<file path="config.mk">
export PLATFORM = asap7
export DESIGN_NAME = uart_rx_cmd_fifo
export DESIGN_NICKNAME = d
export VERILOG_FILES = /design/src/rtl/uart_rx_cmd_fifo.sv
export SDC_FILE = /design/constraint.sdc
export NUM_CORES = 1
export LEC_CHECK = 0
export ABC_AREA = 1
export BUFFER_PORTS_ARGS = -buffer_cell BUFx2_ASAP7_75t_R
export CAP_MARGIN = 20
export CORE_MARGIN = 1
export CORE_UTILIZATION = 50
export CORNER = BC
export CTS_CLUSTER_SIZE = 8
export DETAILED_ROUTE_END_ITERATION = 12
export GPL_ROUTABILITY_DRIVEN = 1
export PLACE_DENSITY = 0.72
export SETUP_SLACK_MARGIN = 40.0
export SLEW_MARGIN = 5
export SYNTH_ARGS = -nofsm -noshare
export SYNTH_HDL_FRONTEND = slang
export SYNTH_SLANG_ARGS = --single-unit
</file>
<file path="constraint.sdc">
# times in ps, capacitances in fF
create_clock -name clk -period 240 [get_ports clk]
set_input_delay 24 -clock clk [delete_from_list [all_inputs] [get_ports clk]]
set_output_delay 24 -clock clk [all_outputs]
set_load 2 [all_outputs]
</file>
<file path="src/rtl/uart_rx_cmd_fifo.sv">
// Receive-side byte FIFO feeding command_decoder; bytes pop under a two-state pacing FSM (optional echo: UART_RX_ECHO_EN).
// Latency: rx_done to rx_trigger is 1 cycle; drain rate is one byte per 2 clocks.
// Backpressure: a byte arriving into a full FIFO without a same-cycle pop is dropped and flagged on rx_overflow; echo build stalls pops while tx_full.
module uart_rx_cmd_fifo #(
  parameter int DEPTH = 4
) (
  input  logic       clk,
  input  logic       rst,
  input  logic       rx_done,
  input  logic [7:0] rx_data,
  input  logic       tx_full,
  output logic [7:0] rx_fifo_popdata,
  output logic       rx_trigger,
  output logic       tx_push,
  output logic [7:0] tx_push_data,
  output logic       rx_fifo_empty,
  output logic       rx_fifo_full,
  output logic       rx_overflow
);

  localparam int AW = $clog2(DEPTH);
  localparam logic [AW:0] CNT_FULL = (AW+1)'(DEPTH);

  typedef enum logic {ST_IDLE, ST_ISSUE} state_t;

  logic [7:0]    r_mem [DEPTH];
  logic [AW-1:0] r_wptr;
  logic [AW-1:0] r_rptr;
  logic [AW:0]   r_cnt;
  state_t        r_state;
  state_t        w_state_nxt;
  logic [7:0]    r_popdata;
  logic          r_trigger;
  logic          r_overflow;

  logic w_pop_ok;
  logic w_pop;
  logic w_push;
  logic w_drop;

  assign rx_fifo_empty = (r_cnt == '0);
  assign rx_fifo_full  = (r_cnt == CNT_FULL);

`ifdef UART_RX_ECHO_EN
  assign w_pop_ok = (r_state == ST_IDLE) && !rx_fifo_empty && !tx_full;
`else
  assign w_pop_ok = (r_state == ST_IDLE) && !rx_fifo_empty;
`endif

  // A full FIFO still accepts a byte when a pop frees a slot in the same cycle.
  assign w_push = rx_done && (!rx_fifo_full || w_pop);
  assign w_drop = rx_done && rx_fifo_full && !w_pop;

  // Pacing FSM state register.
  always_ff @(posedge clk or posedge rst) begin
    if (rst) r_state <= ST_IDLE;
    else     r_state <= w_state_nxt;
  end

  // Next state and pop decision: pop only from IDLE, then spend one cycle in ISSUE.
  always_comb begin
    w_state_nxt = r_state;
    w_pop       = 1'b0;
    case (r_state)
      ST_IDLE: begin
        if (w_pop_ok) begin
          w_pop       = 1'b1;
          w_state_nxt = ST_ISSUE;
        end
      end
      ST_ISSUE: w_state_nxt = ST_IDLE;
      default:  w_state_nxt = ST_IDLE;
    endcase
  end

  // Storage array; contents are don't-care after reset since cnt gates reads.
  always_ff @(posedge clk) begin
    if (w_push) r_mem[r_wptr] <= rx_data;
  end

  // Pointers and occupancy; simultaneous push and pop leaves cnt unchanged.
  always_ff @(posedge clk or posedge rst) begin
    if (rst) begin
      r_wptr <= '0;
      r_rptr <= '0;
      r_cnt  <= '0;
    end else begin
      if (w_push) r_wptr <= r_wptr + AW'(1);
      if (w_pop)  r_rptr <= r_rptr + AW'(1);
      case ({w_push, w_pop})
        2'b10:   r_cnt <= r_cnt + (AW+1)'(1);
        2'b01:   r_cnt <= r_cnt - (AW+1)'(1);
        default: r_cnt <= r_cnt;
      endcase
    end
  end

  // Registered pop outputs: data held until the next pop, strobes last one cycle.
  always_ff @(posedge clk or posedge rst) begin
    if (rst) begin
      r_popdata  <= 8'h00;
      r_trigger  <= 1'b0;
      r_overflow <= 1'b0;
    end else begin
      r_trigger  <= w_pop;
      r_overflow <= w_drop;
      if (w_pop) r_popdata <= r_mem[r_rptr];
    end
  end

  assign rx_fifo_popdata = r_popdata;
  assign rx_trigger      = r_trigger;
  assign rx_overflow     = r_overflow;

`ifdef UART_RX_ECHO_EN
  logic       r_tx_push;
  logic [7:0] r_tx_data;

  // Echo path mirrors every pop to the transmit FIFO.
  always_ff @(posedge clk or posedge rst) begin
    if (rst) begin
      r_tx_push <= 1'b0;
      r_tx_data <= 8'h00;
    end else begin
      r_tx_push <= w_pop;
      if (w_pop) r_tx_data <= r_mem[r_rptr];
    end
  end

  assign tx_push      = r_tx_push;
  assign tx_push_data = r_tx_data;
`else
  logic w_unused_tx_full;
  assign w_unused_tx_full = tx_full;
  assign tx_push          = 1'b0;
  assign tx_push_data     = 8'h00;
`endif

endmodule

</file>
<file path="asap7_excerpts/config.mk">
# Some lines of asap7/config.mk
# The design's config.mk overrides what is set with ?=.
export DONT_USE_CELLS          = *x1p*_ASAP7* *xp*_ASAP7*
export DONT_USE_CELLS          += SDF* ICG*
export IO_PLACER_H             ?= M4
export IO_PLACER_V             ?= M5
export PLACE_DENSITY ?= 0.60
export MIN_ROUTING_LAYER       ?= M2
export MIN_CLK_ROUTING_LAYER   ?= M4
export MAX_ROUTING_LAYER       ?= M7
</file>
<file path="asap7_excerpts/tech.lef">
# Some lines of asap7/lef/asap7_tech_1x_201209.lef
LAYER M1
  TYPE ROUTING ;
  DIRECTION VERTICAL ;
  PITCH 0.036 ;
  WIDTH 0.018 ;
END M1
LAYER M2
  TYPE ROUTING ;
  DIRECTION HORIZONTAL ;
  WIDTH 0.018 ;
  PITCH 0.045 0.036 ;
END M2
LAYER M3
  TYPE ROUTING ;
  DIRECTION VERTICAL ;
  PITCH 0.036 ;
  WIDTH 0.018 ;
END M3
LAYER M4
  TYPE ROUTING ;
  DIRECTION HORIZONTAL ;
  PITCH 0.048 ;
  WIDTH 0.024 ;
END M4
LAYER M5
  TYPE ROUTING ;
  DIRECTION VERTICAL ;
  PITCH 0.048 ;
  WIDTH 0.024 ;
END M5
LAYER M6
  TYPE ROUTING ;
  DIRECTION HORIZONTAL ;
  PITCH 0.064 ;
  WIDTH 0.032 ;
END M6
LAYER M7
  TYPE ROUTING ;
  DIRECTION VERTICAL ;
  PITCH 0.064 ;
  WIDTH 0.032 ;
  TYPE ROUTING ;
  DIRECTION VERTICAL ;
END M7
# Some lines of asap7/lef/asap7sc7p5t_28_R_1x_220121a.lef
SITE asap7sc7p5t
  CLASS CORE ;
  SIZE 0.054 BY 0.270 ;
END asap7sc7p5t
</file>
<file path="asap7_excerpts/setRC.tcl">
# Some lines of asap7/setRC.tcl
# Resistance in kohm and capacitance in fF, per um of wire. Final timing uses extracted values instead.
set_layer_rc -layer M2 -resistance 4.62311E-02 -capacitance 1.84542E-01
set_layer_rc -layer M3 -resistance 3.63251E-02 -capacitance 1.53955E-01
set_layer_rc -layer M4 -resistance 2.03083E-02 -capacitance 1.89434E-01
set_layer_rc -layer M5 -resistance 1.93005E-02 -capacitance 1.71593E-01
set_layer_rc -layer M6 -resistance 1.18619E-02 -capacitance 1.76146E-01
set_layer_rc -layer M7 -resistance 1.25311E-02 -capacitance 1.47030E-01
set_wire_rc -signal -resistance 3.23151E-02 -capacitance 1.73323E-01
set_wire_rc -clock -resistance 5.13971E-02 -capacitance 1.44549E-01
</file>
<file path="asap7_excerpts/cells.lib">
/* An excerpt, not the whole library; the values are those that the flow read. Cells: for some kinds
   of gate, the type with the most total area after synthesis of the first run. Some cells of the
   worst setup path after synthesis of the first run are included. Some of that path's arcs have
   their delay table, with only the index points near the path's slews and loads. Where several
   tables fit an arc's edges, the slowest sets its delay; tables that set no delay on this path are
   left out. The other tables are samples, cut to their first index points. Units and nominal
   conditions, the same in each file, are given once. Other cells, attributes and tables are
   omitted. */
/* asap7/lib/NLDM/asap7sc7p5t_AO_RVT_FF_nldm_211120.lib.gz */
library (asap7sc7p5t_AO_RVT_FF_nldm_211120) {
  delay_model : table_lookup;
  capacitive_load_unit (1,ff);
  leakage_power_unit : "1pW";
  time_unit : "1ps";
  voltage_unit : "1V";
  input_threshold_pct_fall : 50;
  input_threshold_pct_rise : 50;
  nom_temperature : 0;
  nom_voltage : 0.77;
  output_threshold_pct_fall : 50;
  output_threshold_pct_rise : 50;
  slew_lower_threshold_pct_fall : 10;
  slew_lower_threshold_pct_rise : 10;
  slew_upper_threshold_pct_fall : 90;
  slew_upper_threshold_pct_rise : 90;
  operating_conditions (PVT_0P77V_0C) {
    process : 1;
    temperature : 0;
    voltage : 0.77;
  }
  lu_table_template (delay_template_7x7_x1) {
    variable_1 : input_net_transition;
    variable_2 : total_output_net_capacitance;
  }
  cell (AO21x1_ASAP7_75t_R) {
    area : 0.08748;
    leakage_power () {
      value : 82.0151;
    }
    pin (Y) {
      direction : output;
      function : "(A1 * A2) + (B)";
    }
    pin (A1) {
      direction : input;
      capacitance : 0.620008;
      rise_capacitance : 0.620008;
      fall_capacitance : 0.611597;
    }
    pin (A2) {
      direction : input;
      capacitance : 0.634173;
      rise_capacitance : 0.634173;
      fall_capacitance : 0.634001;
    }
    pin (B) {
      direction : input;
      capacitance : 0.634463;
      rise_capacitance : 0.626818;
      fall_capacitance : 0.634463;
    }
  }
  cell (AOI21x1_ASAP7_75t_R) {
    area : 0.11664;
    pin (Y) {
      direction : output;
      function : "(!A1 * !B) + (!A2 * !B)";
      timing () {
        related_pin : "A2";
        timing_sense : negative_unate;
        timing_type : combinational;
        cell_rise (delay_template_7x7_x1) {
          index_1 ("10, 20");
          index_2 ("11.52, 23.04");
          values ( \
            "36.3202, 65.4578", \
            "38.7732, 67.8957" \
          );
        }
      }
    }
    pin (A1) {
      direction : input;
      capacitance : 1.23979;
      rise_capacitance : 1.22328;
      fall_capacitance : 1.23979;
    }
    pin (A2) {
      direction : input;
      capacitance : 1.08977;
      rise_capacitance : 1.08884;
      fall_capacitance : 1.08977;
    }
    pin (B) {
      direction : input;
      capacitance : 1.24162;
      rise_capacitance : 1.24162;
      fall_capacitance : 1.23913;
    }
  }
}
/* asap7/lib/NLDM/asap7sc7p5t_INVBUF_RVT_FF_nldm_220122.lib.gz */
library (asap7sc7p5t_INVBUF_RVT_FF_nldm_211120) {
  lu_table_template (delay_template_7x7_x1) {
    variable_1 : input_net_transition;
    variable_2 : total_output_net_capacitance;
  }
  cell (BUFx6f_ASAP7_75t_R) {
    area : 0.1458;
    pin (Y) {
      direction : output;
      function : "A";
      timing () {
        related_pin : "A";
        timing_sense : positive_unate;
        timing_type : combinational;
        cell_fall (delay_template_7x7_x1) {
          index_1 ("10, 20, 40");
          index_2 ("2.88, 5.76, 11.52");
          values ( \
            "13.3651, 14.9841, 17.745", \
            "16.4406, 18.0847, 20.795", \
            "20.8547, 22.59, 25.426" \
          );
        }
      }
    }
    pin (A) {
      direction : input;
      capacitance : 1.33316;
      rise_capacitance : 1.33316;
      fall_capacitance : 1.32962;
    }
  }
}
/* asap7/lib/NLDM/asap7sc7p5t_OA_RVT_FF_nldm_211120.lib.gz */
library (asap7sc7p5t_OA_RVT_FF_nldm_211120) {
  lu_table_template (delay_template_7x7_x1) {
    variable_1 : input_net_transition;
    variable_2 : total_output_net_capacitance;
  }
  cell (OA21x2_ASAP7_75t_R) {
    area : 0.10206;
    leakage_power () {
      value : 118.393;
    }
    pin (Y) {
      direction : output;
      function : "(A1 * B) + (A2 * B)";
      timing () {
        related_pin : "B";
        timing_sense : positive_unate;
        timing_type : combinational;
        when : "(A1 * !A2)";
        cell_rise (delay_template_7x7_x1) {
          index_1 ("5, 10, 20, 40");
          index_2 ("1.44, 2.88");
          values ( \
            "16.2206, 18.7715", \
            "17.1387, 19.688", \
            "18.9316, 21.4773", \
            "21.713, 24.3251" \
          );
        }
      }
    }
    pin (A1) {
      direction : input;
      capacitance : 0.618357;
      rise_capacitance : 0.61012;
      fall_capacitance : 0.618357;
    }
    pin (A2) {
      direction : input;
      capacitance : 0.64849;
      rise_capacitance : 0.64849;
      fall_capacitance : 0.648421;
    }
    pin (B) {
      direction : input;
      capacitance : 0.636321;
      rise_capacitance : 0.636321;
      fall_capacitance : 0.629252;
    }
  }
}
/* asap7/lib/NLDM/asap7sc7p5t_SIMPLE_RVT_FF_nldm_211120.lib.gz */
library (asap7sc7p5t_SIMPLE_RVT_FF_nldm_250407) {
  lu_table_template (delay_template_7x7) {
    variable_1 : input_net_transition;
    variable_2 : total_output_net_capacitance;
  }
  cell (NAND2x1_ASAP7_75t_R) {
    area : 0.08748;
    cell_leakage_power : 73.0228;
    leakage_power () {
      value : 73.0228;
    }
    pin (Y) {
      direction : output;
      function : "(!A) + (!B)";
      timing () {
        related_pin : "B";
        timing_sense : negative_unate;
        timing_type : combinational;
        cell_rise (delay_template_7x7) {
          index_1 ("5, 10, 20");
          index_2 ("0.72, 1.44");
          values ( \
            "6.22961, 8.31209", \
            "7.80387, 9.91639", \
            "10.0462, 12.84" \
          );
        }
      }
    }
    pin (A) {
      direction : input;
      capacitance : 1.07898;
      rise_capacitance : 1.07898;
      fall_capacitance : 1.04531;
    }
    pin (B) {
      direction : input;
      capacitance : 1.08055;
      rise_capacitance : 1.07894;
      fall_capacitance : 1.08055;
    }
  }
  cell (NAND2x2_ASAP7_75t_R) {
    area : 0.1458;
    pin (Y) {
      direction : output;
      function : "(!A) + (!B)";
      timing () {
        related_pin : "A";
        timing_sense : negative_unate;
        timing_type : combinational;
        cell_rise (delay_template_7x7) {
          index_1 ("10, 20, 40");
          index_2 ("5.76, 11.52");
          values ( \
            "15.3199, 23.0438", \
            "18.7669, 26.515", \
            "24.8643, 33.517" \
          );
        }
      }
    }
    pin (A) {
      direction : input;
      capacitance : 2.09909;
      rise_capacitance : 2.09909;
      fall_capacitance : 2.03619;
    }
    pin (B) {
      direction : input;
      capacitance : 2.22176;
      rise_capacitance : 2.21795;
      fall_capacitance : 2.22176;
    }
  }
  cell (NOR2x1_ASAP7_75t_R) {
    area : 0.08748;
    cell_leakage_power : 45.8729;
    leakage_power () {
      value : 45.8729;
    }
    pin (Y) {
      direction : output;
      function : "(!A * !B)";
    }
    pin (A) {
      direction : input;
      capacitance : 1.08944;
      rise_capacitance : 1.05275;
      fall_capacitance : 1.08944;
    }
    pin (B) {
      direction : input;
      capacitance : 1.10419;
      rise_capacitance : 1.10419;
      fall_capacitance : 1.10223;
    }
  }
  cell (NOR2x2_ASAP7_75t_R) {
    area : 0.1458;
    pin (Y) {
      direction : output;
      function : "(!A * !B)";
      timing () {
        related_pin : "B";
        timing_sense : negative_unate;
        timing_type : combinational;
        cell_fall (delay_template_7x7) {
          index_1 ("10, 20, 40");
          index_2 ("2.88, 5.76");
          values ( \
            "9.18673, 12.7118", \
            "11.553, 15.7468", \
            "14.6501, 20.1329" \
          );
        }
      }
    }
    pin (A) {
      direction : input;
      capacitance : 2.10831;
      rise_capacitance : 2.03878;
      fall_capacitance : 2.10831;
    }
    pin (B) {
      direction : input;
      capacitance : 2.22658;
      rise_capacitance : 2.22658;
      fall_capacitance : 2.22236;
    }
  }
}
/* asap7/lib/NLDM/asap7sc7p5t_SEQ_RVT_FF_nldm_220123.lib */
library (asap7sc7p5t_SEQ_RVT_FF_nldm_220123) {
  lu_table_template (delay_template_7x7) {
    variable_1 : input_net_transition;
    variable_2 : total_output_net_capacitance;
  }
  power_lut_template (passive_power_template_7x1) {
    variable_1 : input_transition_time;
  }
  cell (DFFASRHQNx1_ASAP7_75t_R) {
    area : 0.37908;
    pin (QN) {
      direction : output;
      function : "IQN";
      timing () {
        related_pin : "CLK";
        timing_sense : non_unate;
        timing_type : rising_edge;
        cell_fall (delay_template_7x7) {
          index_1 ("5, 10");
          index_2 ("2.88, 5.76");
          values ( \
            "46.7566, 56.3899", \
            "48.2945, 57.9249" \
          );
        }
      }
    }
    pin (CLK) {
      direction : input;
      capacitance : 0.503152;
      rise_capacitance : 0.503152;
      fall_capacitance : 0.502958;
    }
    pin (D) {
      direction : input;
      capacitance : 0.623429;
      rise_capacitance : 0.623429;
      fall_capacitance : 0.620511;
    }
    pin (RESETN) {
      direction : input;
      capacitance : 0.802909;
      rise_capacitance : 0.802909;
      fall_capacitance : 0.800303;
    }
    pin (SETN) {
      direction : input;
      capacitance : 1.16446;
      rise_capacitance : 1.16211;
      fall_capacitance : 1.16446;
    }
    ff (IQN,IQNN) {
      clear : "!SETN";
      clocked_on : "CLK";
      next_state : "!D";
      preset : "!RESETN";
    }
  }
  cell (DFFHQNx1_ASAP7_75t_R) {
    area : 0.2916;
    leakage_power () {
      value : 150.698;
    }
    pin (QN) {
      direction : output;
      function : "IQN";
    }
    pin (CLK) {
      direction : input;
      capacitance : 0.52201;
      rise_capacitance : 0.517449;
      fall_capacitance : 0.52201;
      internal_power () {
        when : "(!D * !QN)";
        fall_power (passive_power_template_7x1) {
          index_1 ("5, 10");
          values ( \
            "0.729938, 0.724046" \
          );
        }
      }
    }
    pin (D) {
      direction : input;
      capacitance : 0.62135;
      rise_capacitance : 0.62135;
      fall_capacitance : 0.619256;
    }
    ff (IQN,IQNN) {
      clocked_on : "CLK";
      next_state : "!D";
    }
  }
}
</file>
# == Cells and area after synthesis of the first run, for the excerpt's cell types ==
# synth_cells_by_type
cell_type,count,total_area_um2
DFFHQNx1,32,9.331
DFFASRHQNx1,17,6.444
NOR2x1,38,3.324
AO21x1,33,2.887
NAND2x1,24,2.100
OA21x2,20,2.041
NAND2x2,5,0.729
BUFx6f,4,0.583
AOI21x1,4,0.467
NOR2x2,1,0.146
other types (13),78,5.919
total,256,33.971

# == Worst setup path after synthesis of the first run, arc by arc ==
# OpenSTA, ideal clock, no wires.
# synth_path_start
kind,register to register
launch_clock_arrival_ps,0.0
# synth_arcs
cell_type,pins,edges,in_slew_ps,fanout,load_fF,cell_delay_ps,t_out_ps
DFFASRHQNx1,CLK to QN,rise to fall,0.0,5,4.76,51.5,51.5
NAND2x2,A to Y,fall to rise,35.7,5,6.79,25.1,76.6
NOR2x2,B to Y,rise to fall,30.9,3,3.74,14.7,91.3
AOI21x1,A2 to Y,fall to rise,19.3,8,12.01,39.8,131.1
NAND2x2,B to Y,rise to fall,73.7,8,9.02,26.9,158.0
BUFx6f,A to Y,fall to fall,36.8,10,7.23,22.6,180.6
NAND2x1,B to Y,fall to rise,10.6,1,0.64,7.7,188.3
OA21x2,B to Y,rise to rise,11.9,1,0.62,16.0,204.3
# synth_path_end
t_arrival_ps,204.3
required_ps,225.0
setup_slack_ps,20.6

==> results.py, run 1 <==
metrics = {
    "cells_and_area": {
        "postLayoutCoreUtil_pct": 58.4,
        "mostFrequentLayoutCells": "38 x NOR2x1, 37 x BUFx2, 36 x INVx1, 33 x AO21x1, 32 x DFFHQNx1",
        "layout_commonest_cell": "NOR2x1",
        "nets": 320,
        "post_route_cells_drive_above_1_share_pct": 27.2,
        "final_cells": 369,
        "antennaDiodeCount": 0,
        "synthToLayoutAreaGrowth_pct": 14.2,
    },
    "synth": {
        "yosys_warnings": 1,
        "synthesis.instances": 256,
        "synth_area_um2": 34.0,
        "sequential_fraction_of_the_synthesis_area_pct": 46.4,
        "synth-seq-cells": 49,
        "synth_area_per_cell_um2": 0.133,
        "synth_cell_types": 23,
    },
    "floorplan": {
        "die_area_um2": 105,
        "die-width_um": 10.2,
        "floorplan.io_pins": 33,
        "site_rows": 30,
        "total_core_area_um2": 66.5,
        "chipHeight_um": 10.2,
        "floorplan.initialDensity_pct": 51.1,
    },
    "timing": {
        "hold_viol": 0,
        "final-max-slew-violation-count": 0,
        "max-slew-margin-rel_pct": 66.7,
        "setup_total_negative_slack_ps": 0,
        "setup_viol_count_final": 0,
        "clock-skew-final_ps": 3.91,
        "max_clock_freq_mhz": 5160,
        "finalCriticalPeriod_ps": 194,
        "worst-slew-pin-transition_ps": 107,
        "finalCritPeriodShare_pct": 80.7,
        "grt_setup_unrepaired": "no",
    },
    "power_and_ir_drop": {
        "power.share.sequential_pct": 41.5,
        "net-switching-power_mw": 0.624,
        "p_comb_share_pct": 49.6,
        "p_clk_share_pct": 8.9,
        "power_density_nw_per_um2": 42100,
        "static_power_due_to_leakage_nw": 19.3,
        "ir_drop_mv": 8.18,
        "power.switching_fraction_pct": 38.1,
        "cell_internal_pwr_mw": 1.01,
    },
    "run_status": {
        "outcome": "finished clean",
    },
    "critical_path": {
        "required_ps": 275,
        "path_cells": "NAND2x2, NOR2x2, AOI21x1, BUFx6f, NAND2x2, NAND2x1, OA21x2",
        "crit_path_kind": "flip-flop to flip-flop",
        "startpoint_type": "flip-flop",
        "timing.critical_path.max_delay_family": "simple AND/OR/NAND/NOR gates",
        "worst-path-max-fanout": 16,
        "slowest_delay_ps": 63,
        "arrival_ps": 228,
        "crit_path_end_kind": "flip-flop",
        "crit_path_frequent_cell": "NAND2x2",
        "worstPathBufferInverterCount": 1,
        "crit_slowest_cell": "DFFASRHQNx1",
    },
    "clock_tree": {
        "cts_tree": "done",
        "cts_htree_levels": 2,
        "clk_latency_ps": 43,
        "cts-root-to-sink-buffers": 2,
        "tritoncts_num_sinks": 49,
        "clk_root_buffer_cell": "BUFx2",
        "clk_pin_slew_worst_paths_ps": 34,
        "cts_inserted_buffers": 5,
    },
    "detailed_routing": {
        "route.detailed.drc": 0,
        "drtIter0Drc": 21,
        "m3WireLength_um": 234,
        "first_pass_iters": 2,
        "wl_per_cell_um": 1.37,
        "postRouteWirelength_um": 507,
        "wl_m4_um": 43,
        "routedLengthm2_um": 215,
        "remaining_antenna_violation_count_after_routing": 0,
        "viasPerCell": 5.74,
        "vias": 2118,
    },
    "global_routing": {
        "via_count_of_the_first_global_routing_pass": 1886,
        "wire_length_of_the_first_global_routing_pass_um": 833,
        "globalRouteOverflowTotal": 0,
        "grt_usage_pct": 6.36,
        "pin_count_of_the_biggest_net_entering_global_routing": 18,
    },
    "place": {
        "placedCellCount": 348,
        "hpwl_um": 354,
        "gp_congestion": 0.513,
        "port_buffer_count": 22,
    },
    "hold_path": {
        "class_of_the_worst_hold_path": "input pin to flip-flop",
    },
    "flow_run": {
        "maxcap_violations": 0,
    },
}
## power by group through the flow
stage          logic [mW]  registers, mW  clock network, mW
6_report            0.811          0.679              0.146
5_1_grt             0.851          0.688              0.155
4_1_cts             0.808          0.680              0.148
3_5_place_dp        0.800          0.693                  0
3_3_place_gp        0.792          0.692                  0
2_1_floorplan       0.729          0.674                  0
## worst register-to-register path: cells and delay by family, from the launching register on
family | cells | stage delay (ps)
AO/OA/AOI/OAI | 2 | 30
buffers and inverters | 1 | 19
AND/OR/NAND/NOR | 4 | 75
flip-flops | 1 | 63
## what timing repair did
action / in CTS / in global routing
pin swaps: 1 / 0
hold buffers: 9 / 1
setup buffers: 2 / 1
hold endpoints to repair: 21 / 3
setup endpoints to repair: 35 / 1
gates resized for setup: 0 / 0
## routing by layer
metal  GRT usage (%)  part of all wire [%]
M2              14.5                    42
M3              12.1                    46
M4              2.36                   8.5
M5              2.09                   2.8
M6                 0                     0
M7                 0                     0
## cell usage after synthesis
cell,instances,area (µm²)
NAND2x1,24,2.10
TIELOx1,1,0.0437
NOR2x1,38,3.32
OR3x1,1,0.0875
INVx1,36,1.57
BUFx2,14,1.02
DFFASRHQNx1,17,6.44
NOR3x1,1,0.160
TIEHIx1,1,0.0437
OR2x4,1,0.117
AND3x1,2,0.175
DFFHQNx1,32,9.33
AO221x1,6,0.875
OAI21x1,4,0.467
BUFx6f,4,0.583
OR5x1,1,0.117
XOR2x2,5,0.802
OA21x2,20,2.04
AOI21x1,4,0.467
NOR2x2,1,0.146
AO21x1,33,2.89
AND2x2,5,0.437
NAND2x2,5,0.729
## per-stage QoR
stage | hold slack [ps] | power [mW] | cell area (µm²) | worst slack [ps]
after floorplan | 23.9 | 1.40 | 35.0 | 28.4
after global placement | 40.9 | 1.48 | 37.1 | 32.4
after detailed placement | 40.3 | 1.49 | 37.1 | 29.8
after CTS | 0.500 | 1.64 | 38.6 | 46.2
after global routing | 2.05 | 1.69 | 38.8 | 41.3
final | 3.94 | 1.63 | 38.8 | 46.3
## state kept, by name, indices dropped and copies added, names as in the netlist
signal           cells
r_mem               32
rx_fifo_popdata      8
r_cnt                3
r_rptr               2
r_wptr               2
r_state              1
rx_overflow          1
## final timing paths
| check | start | endpoint | slack (ps) | cells past startpoint |
|---|---|---|---|---|
| max | r_cnt[0] | r_mem[3][5] | 46 | 7 |
| min | rx_done | rx_overflow | 4 | 3 |
| max reg2reg | r_cnt[0] | r_mem[3][5] | 46 | 7 |
| max in group asynchronous | rst | r_rptr[0] | 206 | 3 |
| min in group asynchronous | rst | rx_fifo_popdata[1] | 10 | 3 |
| min reg2reg | r_mem[1][6] | r_mem[1][6] | 45 | 2 |
## kinds of logic (layout without fill, tap and decap cells)
group | Yosys count | after routing | share of synthesized area, %
other | 2 | 26 | 0.258
AO/OA/AOI/OAI | 67 | 67 | 19.8
AND/OR/NAND/NOR | 79 | 79 | 21.8
flip-flops | 49 | 49 | 46.4
buffers and inverters | 54 | 83 | 9.36
XOR/XNOR | 5 | 5 | 2.36
## area by class of cell
type,instances,area [µm²]
multi-input cells,151,14.9
fillers,390,27.7
clock buffers,5,0.365
inverters,36,1.57
repair buffers,39,3.00
well taps,60,1.75
clock inverters,3,0.262
tie cells,26,1.14
flip-flops and latches,49,15.8
Note: power is estimated with default switching activity, not from simulation.
==> inputs of run 2 (changes only) <==
ABC_AREA = 0   (was 1)
PLACE_DENSITY = 0.74   (was 0.72)
clock period = 170 ps   (was 240 ps; I/O delays follow)
==> run 2 against run 1 <==
Compared with the run above:
- the flow now finishes with violations (negative setup slack)
- largest cell class is now multi-input gates
- synthesized area increased by 3.7%
- utilization increased by 7.3 points
- global-route usage rose by 1.5 points
- final cell count increased by 9.8%
- worst setup slack got worse by 54 ps
- largest power group unchanged
- critical endpoint is now r_wptr[1]
- highest routed layer unchanged
- register-to-register slack got worse by 54 ps
- critical path type unchanged
- first-iteration DRC count rose to 3.0 times the previous value
- combinational power rose by 81%
==> results.py, run 2 <==
metrics = {
    "synth": {
        "synthDominantCellAreaShare_pct": 26.5,
        "synth_area_um2": 35.2,
        "synthArstFlopShare_pct": 34.7,
        "yosys_warnings": 1,
        "synth-seq-cells": 49,
        "synthTopCellsByArea": "DFFHQNx1 26%, DFFASRHQNx1 18%, OA21x2 7.2%",
        "synth_area_per_cell_um2": 0.135,
        "sequential_fraction_of_the_synthesis_area_pct": 44.8,
        "yosysTopAreaCell": "DFFHQNx1",
        "synth_flop_cell": "DFFHQNx1",
        "synth_common_cells": "32 x DFFHQNx1, 32 x INVx1, 27 x NAND2x1, 25 x OA21x2",
        "synth_cell_types": 35,
        "synthesis.instances": 262,
    },
    "global_routing": {
        "pin_count_of_the_biggest_net_entering_global_routing": 34,
        "via_count_of_the_first_global_routing_pass": 2249,
        "grtUsagem4_pct": 2.07,
        "grt_util_m2_pct": 18.1,
        "grt_util_m3_pct": 15.5,
        "globalRouteOverflowTotal": 0,
        "grt_usage_pct": 7.88,
        "wire_length_of_the_first_global_routing_pass_mm": 1.08,
        "grt-busiest-layer": "M2",
    },
    "detailed_routing": {
        "wl_per_cell_um": 1.70,
        "remaining_antenna_violation_count_after_routing": 0,
        "postRouteWirelength_um": 690,
        "viasPerCell": 6.30,
        "drtIter0Drc": 63,
        "first_pass_iters": 4,
        "route.detailed.drc": 0,
        "vias": 2551,
    },
    "clock_tree": {
        "cts_inserted_buffers": 5,
        "cts-root-to-sink-buffers": 2,
        "cts_tree": "done",
        "clk_latency_ps": 43,
        "clk_root_buffer_cell": "BUFx2",
        "cts_htree_levels": 2,
        "tritoncts_num_sinks": 49,
        "clk_pin_slew_worst_paths_ps": 33,
    },
    "power_and_ir_drop": {
        "ir_drop_mv": 13.8,
        "power_density_nw_per_um2": 60400,
        "static_power_due_to_leakage_nw": 26.1,
    },
    "timing": {
        "final-max-slew-violation-count": 0,
        "hold_viol": 0,
        "max_clock_freq_mhz": 5640,
        "finalCriticalPeriod_ps": 177,
        "worst-slew-pin-transition_ps": 101,
        "grt_setup_unrepaired": "yes",
        "holdWs_ps": 1.30,
        "final_critical_path_setup_slack_ps": -7.33,
        "clock-skew-final_ps": 3.71,
        "max-slew-margin-rel_pct": 68.5,
        "setup_viol_count_final": 9,
        "finalCritPeriodShare_pct": 104,
    },
    "cells_and_area": {
        "postLayoutCoreUtil_pct": 65.6,
        "synthToLayoutAreaGrowth_pct": 25.4,
        "mostFrequentLayoutCells": "38 x BUFx3, 32 x DFFHQNx1, 31 x INVx1, 28 x BUFx2",
        "antennaDiodeCount": 0,
        "largest_register_ff_count": 32,
        "max_flop_register": "r_mem",
        "post_route_cells_drive_above_1_share_pct": 43.5,
        "nets": 356,
        "layout_commonest_cell": "BUFx3",
        "fin_area_um2": 44.2,
    },
    "run_status": {
        "violations": "negative setup slack",
        "outcome": "finished with violations",
    },
    "floorplan": {
        "floorplan.initialDensity_pct": 52.3,
        "die_area_um2": 108,
        "die-width_um": 10.4,
        "total_core_area_um2": 67.4,
        "floorplan.io_pins": 33,
        "site_rows": 30,
        "chipHeight_um": 10.4,
    },
    "place": {
        "hpwl_um": 436,
        "port_buffer_count": 22,
        "placedInstanceArea_um2": 38.9,
        "gp_congestion": 0.581,
    },
    "critical_path": {
        "required_ps": 203,
        "end_of_the_worst_register_to_register_path": "r_wptr[1]",
        "startpoint_type": "flip-flop",
        "crit_path_kind": "flip-flop to flip-flop",
        "ff2ff_setup_slack_ps": -7,
        "worst-path-max-fanout": 6,
        "r2r-start": "r_cnt[1]",
        "arrival_ps": 210,
        "crit_path_end_kind": "flip-flop",
        "reg2regPathDepth": 6,
    },
    "hold_path": {
        "hp-start": "rx_data[6]",
        "class_of_the_worst_hold_path": "input pin to flip-flop",
        "min_delay_path_depth": 3,
        "timing.hold.worst_endpoint": "r_mem[1][6]",
    },
    "flow_run": {
        "maxcap_violations": 0,
    },
}
## run 2: per-layer routing
layer / up-vias / wire length (µm)
M1: 1006 / -
M2: 1387 / 263
M3: 137 / 342
M4: 21 / 63
M5: 0 / 20
M6: 0 / 0
M7: - / 0
## run 2: where the power goes
part / total (mW) / switching, mW / internal (mW)
clock network: 0.270 / 0.145 / 0.125
logic: 1.47 / 0.632 / 0.837
registers: 0.933 / 0.129 / 0.804
total: 2.67 / 0.906 / 1.77
## run 2: cell type report
type / count / area (µm²)
Fill cell: 356 / 23.2
Sequential cell: 49 / 15.8
Clock inverter: 1 / 0.0875
Inverter: 35 / 1.69
Timing Repair inverter: 1 / 0.0875
Multi-Input combinational cell: 153 / 16.1
Tap cell: 60 / 1.75
Tie cell: 26 / 1.14
Clock buffer: 7 / 0.831
Timing Repair Buffer: 73 / 6.72
## run 2: cells by family (layout without fill, tap and decap cells)
kind of cell              Yosys count  in the layout  synth area share, %
and+or+nand+nor                    72             73                 18.8
DFF                                49             49                 44.8
xor gates and xnor gates            3              3                 1.37
other                               2             26                0.248
AOI/OAI and AO/OA                  76             77                 23.2
buffers and inverters              60            117                 11.7
## run 2: repair_timing
item	in CTS	in global routing
gates cloned	3	0
endpoints found under the setup margin	56	61
gates resized for setup	13	14
endpoints found under the hold margin	41	4
pin swaps	8	4
setup buffers	13	11
hold buffers	9	3
## run 2: how the worst max path moves through the flow
stage / start / endpoint / depth (start not counted)
global route: r_cnt[1] / rx_fifo_full / 3
global placement: r_cnt[0] / r_rptr[0] / 5
detailed placement: r_cnt[0] / r_rptr[0] / 5
finish: r_cnt[1] / r_wptr[1] / 6
floorplan: r_cnt[0] / r_wptr[1] / 5
CTS: r_cnt[1] / r_wptr[1] / 6
## run 2: critical path: stages (launching register included)
cell	delay [ps]
DFFASRHQNx1	54
BUFx3	19
INVx4	5
OR4x1	31
BUFx6f	19
AND3x4	18
XNOR2x2	20
## run 2: per-stage QoR
stage | total power [mW] | TNS, ps | setup WS [ps] | std cells
global placement | 2.12 | -3.18 | -3.18 | 358
CTS | 2.56 | -10.1 | -3.93 | 391
detailed placement | 2.13 | -6.21 | -5.31 | 358
finish | 2.67 | -24.1 | -7.33 | 405
floorplan | 2.00 | 0 | 6.31 | 286
global route | 2.75 | -73.5 | -10.7 | 405
